<file path="src/rtl/key_switch_conditioner_pkg.sv">
// Shared constants for the KEY/SW conditioner: board sizes, clock rate and debounce timing.
// Latency: n/a (constants and an elaboration-time helper only).
// Backpressure: n/a.
package key_switch_conditioner_pkg;

    // Board population of push-buttons and slide switches.
    localparam int unsigned N_KEY_DEFAULT = 2;
    localparam int unsigned N_SW_DEFAULT  = 10;

    // System clock and the hold time an input must show before it is believed.
    localparam int unsigned CLK_HZ      = 10_000_000;
    localparam int unsigned DEBOUNCE_MS = 10;
    localparam int unsigned DEBOUNCE_CYCLES_DEFAULT = (CLK_HZ / 1000) * DEBOUNCE_MS;

    // Idle (released / down) level of each raw input family as seen on the pins.
    localparam logic KEY_IDLE = 1'b1;
    localparam logic SW_IDLE  = 1'b0;

    // Counter width that holds 0 .. cycles-1; never narrower than one bit.
    function automatic int unsigned cnt_width(input int unsigned cycles);
        int unsigned w;
        w = $clog2(cycles);
        if (w < 1) begin
            w = 1;
        end
        return w;
    endfunction

endpackage : key_switch_conditioner_pkg

</file>
<file path="src/rtl/key_switch_conditioner_debounce_cell.sv">
// One-bit synchroniser + debouncer + edge detector for a raw asynchronous pin.
// Latency: a steady new value reaches level on the (DEBOUNCE_CYCLES+2)th edge; rise/fall pulse in that same cycle.
// Backpressure: none; the cell free-runs every cycle and pulses cannot be stalled.
module debounce_cell
    import key_switch_conditioner_pkg::*;
#(
    parameter logic        IDLE            = 1'b0,
    parameter int unsigned DEBOUNCE_CYCLES = DEBOUNCE_CYCLES_DEFAULT
) (
    input  logic ADC_CLK_10,
    input  logic reset,
    input  logic raw,
    output logic level,
    output logic rise,
    output logic fall
);

    // Counter only needs to reach DEBOUNCE_CYCLES-1, after which it is cleared by acceptance.
    localparam int unsigned     CNT_W    = cnt_width(DEBOUNCE_CYCLES);
    localparam logic [CNT_W-1:0] CNT_LAST = CNT_W'(DEBOUNCE_CYCLES - 1);
    localparam logic [CNT_W-1:0] CNT_ONE  = CNT_W'(1);

    logic             s1_q;
    logic             s2_q;
    logic             stable_q;
    logic             stable_d;
    logic [CNT_W-1:0] cnt_q;
    logic [CNT_W-1:0] cnt_d;
    logic             rise_q;
    logic             rise_d;
    logic             fall_q;
    logic             fall_d;

    // Two-flop synchroniser; resets to the idle pin level so release looks like no change.
    always_ff @(posedge ADC_CLK_10) begin
        if (reset) begin
            s1_q <= IDLE;
            s2_q <= IDLE;
        end else begin
            s1_q <= raw;
            s2_q <= s1_q;
        end
    end

    // Debounce decision: any agreement with the stable value restarts the hold count.
    always_comb begin
        stable_d = stable_q;
        cnt_d    = cnt_q;
        rise_d   = 1'b0;
        fall_d   = 1'b0;
        if (s2_q == stable_q) begin
            cnt_d = '0;
        end else if (cnt_q == CNT_LAST) begin
            stable_d = s2_q;
            cnt_d    = '0;
            rise_d   = s2_q;
            fall_d   = ~s2_q;
        end else begin
            cnt_d = cnt_q + CNT_ONE;
        end
    end

    // Debounce state and registered edge pulses; reset overrides any pending acceptance.
    always_ff @(posedge ADC_CLK_10) begin
        if (reset) begin
            stable_q <= IDLE;
            cnt_q    <= '0;
            rise_q   <= 1'b0;
            fall_q   <= 1'b0;
        end else begin
            stable_q <= stable_d;
            cnt_q    <= cnt_d;
            rise_q   <= rise_d;
            fall_q   <= fall_d;
        end
    end

    assign level = stable_q;
    assign rise  = rise_q;
    assign fall  = fall_q;

endmodule : debounce_cell

</file>
<file path="src/rtl/key_switch_conditioner.sv">
// Conditions raw board KEY (active-low) and SW pins into clean active-high levels and one-cycle edge pulses.
// Latency: a steady pin change is visible on the (DEBOUNCE_CYCLES+2)th rising edge after it is first sampled.
// Backpressure: none; outputs are level/pulse style and consumers must take pulses when they appear.
module key_switch_conditioner
    import key_switch_conditioner_pkg::*;
#(
    parameter int unsigned N_KEY           = N_KEY_DEFAULT,
    parameter int unsigned N_SW            = N_SW_DEFAULT,
    parameter int unsigned DEBOUNCE_CYCLES = DEBOUNCE_CYCLES_DEFAULT
) (
    input  logic             ADC_CLK_10,
    input  logic             reset,
    input  logic [N_KEY-1:0] KEY,
    input  logic [N_SW-1:0]  SW,
    output logic [N_KEY-1:0] key_level,
    output logic [N_KEY-1:0] key_press,
    output logic [N_KEY-1:0] key_release,
    output logic [N_SW-1:0]  sw_level,
    output logic [N_SW-1:0]  sw_change
);

    // Pin-polarity views straight out of the cells; KEY is still active-low here.
    logic [N_KEY-1:0] key_stable;
    logic [N_KEY-1:0] key_rise;
    logic [N_KEY-1:0] key_fall;
    logic [N_SW-1:0]  sw_rise;
    logic [N_SW-1:0]  sw_fall;

    genvar gk;
    generate
        for (gk = 0; gk < N_KEY; gk++) begin : g_key
            debounce_cell #(
                .IDLE            (KEY_IDLE),
                .DEBOUNCE_CYCLES (DEBOUNCE_CYCLES)
            ) u_cell (
                .ADC_CLK_10 (ADC_CLK_10),
                .reset      (reset),
                .raw        (KEY[gk]),
                .level      (key_stable[gk]),
                .rise       (key_rise[gk]),
                .fall       (key_fall[gk])
            );
        end
    endgenerate

    genvar gs;
    generate
        for (gs = 0; gs < N_SW; gs++) begin : g_sw
            debounce_cell #(
                .IDLE            (SW_IDLE),
                .DEBOUNCE_CYCLES (DEBOUNCE_CYCLES)
            ) u_cell (
                .ADC_CLK_10 (ADC_CLK_10),
                .reset      (reset),
                .raw        (SW[gs]),
                .level      (sw_level[gs]),
                .rise       (sw_rise[gs]),
                .fall       (sw_fall[gs])
            );
        end
    endgenerate

    // A pin falling to 0 is a press; the stable reset value 1 therefore reads as released.
    assign key_level   = ~key_stable;
    assign key_press   = key_fall;
    assign key_release = key_rise;

    // Switch consumers only care that the position moved, not which way.
    assign sw_change   = sw_rise | sw_fall;

endmodule : key_switch_conditioner

</file>
<file path="config.mk">
export PLATFORM = ihp-sg13g2
export DESIGN_NAME = key_switch_conditioner
export DESIGN_NICKNAME = d
export VERILOG_FILES = /design/src/rtl/key_switch_conditioner_pkg.sv /design/src/rtl/key_switch_conditioner_debounce_cell.sv /design/src/rtl/key_switch_conditioner.sv
export SDC_FILE = /design/constraint.sdc
export NUM_CORES = 1
export LEC_CHECK = 0
export BUFFER_PORTS_ARGS = -buffer_cell sg13g2_buf_2
export CORE_ASPECT_RATIO = 1.1
export CORE_MARGIN = 20
export CORE_UTILIZATION = 54
export DETAILED_ROUTE_END_ITERATION = 6
export PLACE_DENSITY = 0.82
export SKIP_LAST_GASP = 1
export SYNTH_ARGS = -nofsm -noshare
export SYNTH_HDL_FRONTEND = slang
export SYNTH_SLANG_ARGS = --single-unit
</file>
<file path="constraint.sdc">
create_clock -name ADC_CLK_10 -period 1.1 [get_ports ADC_CLK_10]
set_input_delay 0.165 -clock ADC_CLK_10 [delete_from_list [all_inputs] [get_ports ADC_CLK_10]]
set_output_delay 0.165 -clock ADC_CLK_10 [all_outputs]
set_load 0.02 [all_outputs]
</file>
==> impl_metrics.tcl, run 1 <==
set metrics [dict create \
    status "complete, but fails checks" \
    failed_checks "setup timing" \
    slowest_delay_ns 0.24 \
    synth_area_leaders "dfrbpq_1 54%, xnor2_1 8.1%, nor2_1 7.2%" \
    via_per_inst 5.42 \
    slew_violations 0 \
    power_leakage_uw 1.02 \
    first_pass_iters 5 \
    synth_top_area_cell "dfrbpq_1" \
    grt_pass1_wl_um 58400 \
    clk_latency_ns 0.31 \
    crit_type "flip-flop to flip-flop" \
    diodes 0 \
    r2r_slack_ns -0.1 \
    p_clk_frac 0.393 \
    cts-buffers-inserted 42 \
    hold_ws_ns 0.0278 \
    yosysSeqAreaShare 0.538 \
    final.setup.tns_ns -1.15 \
    root_buffer "buf_8" \
    drv_fanout 0 \
    hp-class "primary input to flip-flop" \
    drt_iter0_drc 594 \
    synthCells 1396 \
    ios 40 \
    seqPwrFrac 0.592 \
    fin_crit_sh 1.09 \
    p_int_uw 19000 \
    path_cells "nor4_2, nand4_1, o21ai_1, buf_2, buf_8, nor2_2" \
    crit_buf_inv 2 \
    finalCriticalPeriod_ns 1.20 \
    p_per_area_nw_per_um2 737 \
    ant_nets 0 \
    cts_max_level 3 \
    end_kind "flip-flop" \
    die_height_um 261 \
    avgSynthCellArea_um2 17.2 \
    syn_to_final_growth_pct 24.5 \
    synth_area_um2 24000 \
    comb_power_share 0.015 \
    cp_data_arrival_time_ns 1.38 \
    clock.fmax_mhz 837 \
    start_kind "flip-flop" \
    cts.reportedPaths.clkPinSlew_ns 0.02 \
    cp_slowest_cell "nand4_1" \
    yosys.area.top_type_share 0.538 \
    place.gp.congestion 0.484 \
    peakVddDrop_v 0.0104 \
    wl_per_cell_um 20.4 \
    die_w_um 241 \
    hold_violations 0 \
    cts_tree "done" \
    setup_ws_ns -0.0951 \
    core_region_area_um2 43200 \
    cts_buffer_depth 3 \
    p_switching_uw 3060 \
    synth_cell_types 28 \
    antenna_found_initial 0 \
    synth-seq-cells 264 \
    ys_warn_count 1 \
    nets 1866 \
    worstPathRequired_ns 1.28 \
    yosys-top-cells-count "264 x dfrbpq_1, 240 x nor2_1, 134 x xnor2_1" \
    switching_share 0.139 \
    rsz0062_at_grt "yes" \
    drcViolationCount 0 \
    clock_skew_ns 0.0113 \
    grt_pass1_vias 9805 \
    maxCapViolCount 0 \
    setup_violations 23 \
    slew_headroom 0.911 \
    taps 0 \
    core.rowCount 57 \
    synth_ff_type "dfrbpq_1" \
    grt_max_degree 9 \
    start_util 0.556 \
    track_usage 0.0739 \
    grt_overflow_total 0 \
    place_hpwl_um 25500 \
    cpLargestDelayFamily "simple AND/OR/NAND/NOR gates" \
    synth_most_common_cell "dfrbpq_1" \
    io_buffers 39 \
    cts.sinks 264 \
    worst_slew_pin_slew_ns 0.223 \
    drive_gt1_frac 0.164 \
    worstPathMaxFanout 8 \
    drt_wl_total_um 38000 \
    vias 10100 \
    dieArea_um2 63000 \
]
## cell type report
class / count / area [µm²]
Tie cell: 264 / 1920
Timing Repair Buffer: 288 / 2530
Fill cell: 1868 / 13300
Inverter: 57 / 310
Clock buffer: 49 / 2030
Multi-Input combinational cell: 935 / 10200
Sequential cell: 264 / 13000
## sequential cells by signal (all words and copies together), names as in the netlist
signal and cells:
g_sw.u_cell.cnt_q 170, g_key.u_cell.cnt_q 34, g_sw.u_cell.fall 10, g_sw.u_cell.level 10
g_sw.u_cell.rise 10, g_sw.u_cell.s1_q 10, g_sw.u_cell.s2_q 10, g_key.u_cell.fall 2
g_key.u_cell.level 2, g_key.u_cell.rise 2, g_key.u_cell.s1_q 2, g_key.u_cell.s2_q 2
## routing by layer
| metal | routed length (µm) | vias to the layer above | global-route usage |
|---|---|---|---|
| Metal1 | - | 5476 | - |
| Metal2 | 23600 | 4344 | 0.212 |
| Metal3 | 13000 | 241 | 0.0951 |
| Metal4 | 1310 | 0 | 0.00103 |
| Metal5 | 0 | - | 0 |
## cells by family (layout without fill, tap and decap cells)
kind of cell	count (synthesis)	count (layout)	share of synthesized area
AND/OR/NAND/NOR	700	700	0.260
flip-flops	264	264	0.538
buffers and inverters	196	394	0.0657
XOR/XNOR	191	191	0.115
AO/OA/AOI/OAI	34	34	0.0134
multiplexers	10	10	0.00755
other	1	264	0.000302
## power groups by stage
stage | combinational [µW] | clock [µW] | sequential [µW]
global route | 375 | 9100 | 13100
finish | 329 | 8670 | 13100
floorplan | 218 | 0 | 13200
global placement | 264 | 0 | 13200
CTS | 290 | 8770 | 13100
detailed placement | 269 | 0 | 13200
## what timing repair did
action,in CTS,in global routing
resized for setup,17,149
setup buffers,4,44
setup endpoints to repair,42,183
hold endpoints to repair,8,1
pin swaps,14,92
hold buffers,8,1
## layout by cell type (no fill, tap or decap), drive strengths merged, types with 57 or more instances in the layout
cell    count
buf       328
dfrbpq    264
inv        57
nand2      62
nand3      57
nand4      81
nor2      250
nor4       72
tiehi     264
xnor2     134
xor2       57
## stage by stage
step | utilization | worst slack (ns) | cell area [µm²] | power (µW) | cells
after floorplan | - | -0.0760 | 26100 | 13400 | 1659
after global placement | 0.615 | 0.00612 | 26600 | 13400 | 1751
after detailed placement | 0.615 | -0.0603 | 26600 | 13400 | 1751
after CTS | 0.668 | -0.0298 | 28900 | 22100 | 1812
after global routing | 0.692 | -0.173 | 29900 | 22500 | 1857
final | 0.692 | -0.0951 | 29900 | 22100 | 1857
## worst paths after layout
kind / start / to / cells past startpoint
worst max register to register: g_sw[5].u_cell.cnt_q[11] / g_sw[5].u_cell.cnt_q[8] / 6
worst max-delay path: g_sw[5].u_cell.cnt_q[11] / g_sw[5].u_cell.cnt_q[8] / 6
worst min register to register: g_sw[7].u_cell.s1_q / g_sw[7].u_cell.s2_q / 1
worst min-delay path: KEY[1] / g_key[1].u_cell.s1_q / 2
(Power assumes the default switching activity.)
==> run 2: changes to the inputs <==
- ABC_AREA: not set -> 1
- BUFFER_PORTS_ARGS: -buffer_cell sg13g2_buf_2 -> not set
- DONT_BUFFER_PORTS: not set -> 1
==> impl_metrics.tcl, run 2 <==
set metrics [dict create \
    status "complete, but fails checks" \
    failed_checks "setup timing" \
    synth_area_um2 21500 \
    rsz0062_at_grt "yes" \
    hold_depth 3 \
    core_region_area_um2 38800 \
    clock.fmax_mhz 681 \
    synth_mux_area_frac 0 \
    switching_share 0.141 \
    setup_ws_ns -0.369 \
    maxCapViolCount 0 \
    antenna_found_initial 0 \
    yosys-top-cells-count "264 x dfrbpq_1, 259 x nor2_1, 201 x inv_1" \
    clock_skew_ns 0.0116 \
    synthSimpleGateAreaFrac 0.314 \
    core.rowCount 54 \
    ant_nets 0 \
    end_kind "flip-flop" \
    synth_top_area_cell "dfrbpq_1" \
    setup_violations 139 \
    crit_type "flip-flop to flip-flop" \
    ios 40 \
    worst_slew_pin_slew_ns 0.333 \
    p_int_uw 19000 \
    grt_overflow_total 0 \
    place.gp.congestion 0.474 \
    cts_max_level 3 \
    synth-seq-cells 264 \
    worstHoldEndpoint "g_sw[4].u_cell.fall" \
    first_pass_iters 5 \
    seqPwrFrac 0.590 \
    placed_cells 1840 \
    largest_reg_flops 170 \
    worstPathMaxFanout 5 \
    synth_area_leaders "dfrbpq_1 60%, nor2_1 8.7%, nor3_1 7.8%" \
    min_from "reset" \
    root_buffer "buf_8" \
    taps 0 \
    synthCells 1319 \
    cts-buffers-inserted 42 \
    worstPathRequired_ns 1.28 \
    place_ws_ns -0.299 \
    p_switching_uw 3110 \
    synth_ff_type "dfrbpq_1" \
    cp_data_arrival_time_ns 1.65 \
    slew_headroom 0.867 \
    grt_pass1_vias 10300 \
    track_usage 0.0892 \
    power_leakage_uw 0.735 \
    yosysSeqAreaShare 0.601 \
    synth-compound-area-share 0.0185 \
    cts.reportedPaths.clkPinSlew_ns 0.02 \
    regMostFlops "g_sw.u_cell.cnt_q" \
    cts_buffer_depth 3 \
    hold_violations 0 \
    p_clk_frac 0.394 \
    finalCriticalPeriod_ns 1.47 \
    vias 10900 \
    p_per_area_nw_per_um2 722 \
    drt_wl_total_um 41800 \
    ys_warn_count 1 \
    drive_gt1_frac 0.258 \
    final_common_cell "buf_1" \
    total_power_uw 22100 \
    grt_max_degree 26 \
    place_hpwl_um 24300 \
    r2r-start "g_sw[5].u_cell.cnt_q[0]" \
    syn_to_final_growth_pct 42.5 \
    die_w_um 230 \
    synth_comb_area_leader "simple AND/OR/NAND/NOR gates" \
    biggestRegsByFlops "g_sw.u_cell.cnt_q x170, g_key.u_cell.cnt_q x34" \
    synth_cell_types 25 \
    peakVddDrop_v 0.0192 \
    synth_most_common_cell "dfrbpq_1" \
    drcViolationCount 0 \
    cts.sinks 264 \
    grt_pass1_wl_um 62600 \
    dieArea_um2 57400 \
    rr_worst_depth 10 \
    cts_tree "done" \
    via_per_inst 5.32 \
    synth-xor-area-share 0.00405 \
    io_buffers 0 \
    nets 2050 \
    layout_common_cells "320 x buf_1, 264 x tiehi, 228 x dfrbpq_1, 194 x nor2_1, 148 x inv_1" \
    fin_crit_sh 1.34 \
    hp-class "primary input to flip-flop" \
    yosys.area.top_type_share 0.601 \
    drt_iter0_drc 635 \
    avgSynthCellArea_um2 16.3 \
    nFillCells 1435 \
    hold_ws_ns 0.0502 \
    fin_cells 2041 \
    final.setup.tns_ns -18.94 \
    rr_endpoint "g_sw[5].u_cell.cnt_q[16]" \
    r2r_slack_ns -0.37 \
    die_height_um 249 \
    wl_per_cell_um 20.5 \
    start_util 0.554 \
    drv_fanout 0 \
    start_kind "flip-flop" \
    comb_power_share 0.016 \
    slew_violations 0 \
    diodes 0 \
    clk_latency_ns 0.31 \
]
==> run 2: cell families after synthesis <==
logic type             Yosys count
AO/OA/AOI/OAI                   43
other                            1
flip-flops                     264
AND/OR/NAND/NOR                770
XOR/XNOR                         6
buffers and inverters          235
==> run 2: how the worst max path moves through the flow <==
stage	startpoint	end
3_3_place_gp	g_sw[1].u_cell.cnt_q[1]	g_sw[1].u_cell.cnt_q[16]
4_1_cts	g_sw[5].u_cell.cnt_q[0]	g_sw[5].u_cell.cnt_q[16]
5_1_grt	g_sw[2].u_cell.cnt_q[1]	g_sw[2].u_cell.cnt_q[16]
3_5_place_dp	g_sw[1].u_cell.cnt_q[1]	g_sw[1].u_cell.cnt_q[16]
2_1_floorplan	g_sw[5].u_cell.cnt_q[0]	g_sw[5].u_cell.cnt_q[16]
6_report	g_sw[5].u_cell.cnt_q[0]	g_sw[5].u_cell.cnt_q[16]
==> run 2: stage by stage <==
stage,instance area [µm²],utilization
after floorplan,23600,-
after global placement,25500,0.658
after detailed placement,25500,0.658
after CTS,29700,0.765
after global routing,30600,0.790
final,30600,0.790
==> run 2: power groups by stage <==
stage | sequential (µW) | clock, µW | combinational (µW)
finish | 13100 | 8720 | 356
global route | 13100 | 9130 | 396
CTS | 13100 | 8780 | 296
detailed placement | 13200 | 0 | 228
global placement | 13200 | 0 | 223
floorplan | 13200 | 0 | 180
==> run 2: critical path: stages (launching register included) <==
cell      delay [ns]
dfrbpq_2        0.19
nand2_2         0.08
nor3_2          0.14
nand4_1         0.19
nor3_2          0.12
nand4_1         0.18
nor3_2          0.18
buf_1           0.11
nand4_1         0.08
nand2_1         0.06
nor2b_2         0.03
==> run 2: layer usage <==
| layer | wire length, µm | vias up | global-route usage |
|---|---|---|---|
| Metal5 | 0 | - | 0 |
| Metal4 | 2310 | 0 | 0.00431 |
| Metal3 | 13700 | 378 | 0.109 |
| Metal2 | 25800 | 4827 | 0.260 |
| Metal1 | - | 5649 | - |
==> run 2: cell type report <==
| type | count | area, µm² | area share |
|---|---|---|---|
| Sequential cell | 264 | 13000 | 0.424 |
| Multi-Input combinational cell | 819 | 8450 | 0.276 |
| Timing Repair Buffer | 444 | 4030 | 0.131 |
| Clock buffer | 49 | 2030 | 0.0661 |
| Tie cell | 264 | 1920 | 0.0625 |
| Inverter | 201 | 1230 | 0.0401 |
==> run 2: timing repair <==
item                       CTS  global route
hold endpoints to repair    27             0
hold buffers                13             0
setup buffers              188            76
resized for setup          186           226
setup endpoints to repair  169           244
pin swaps                   71            76
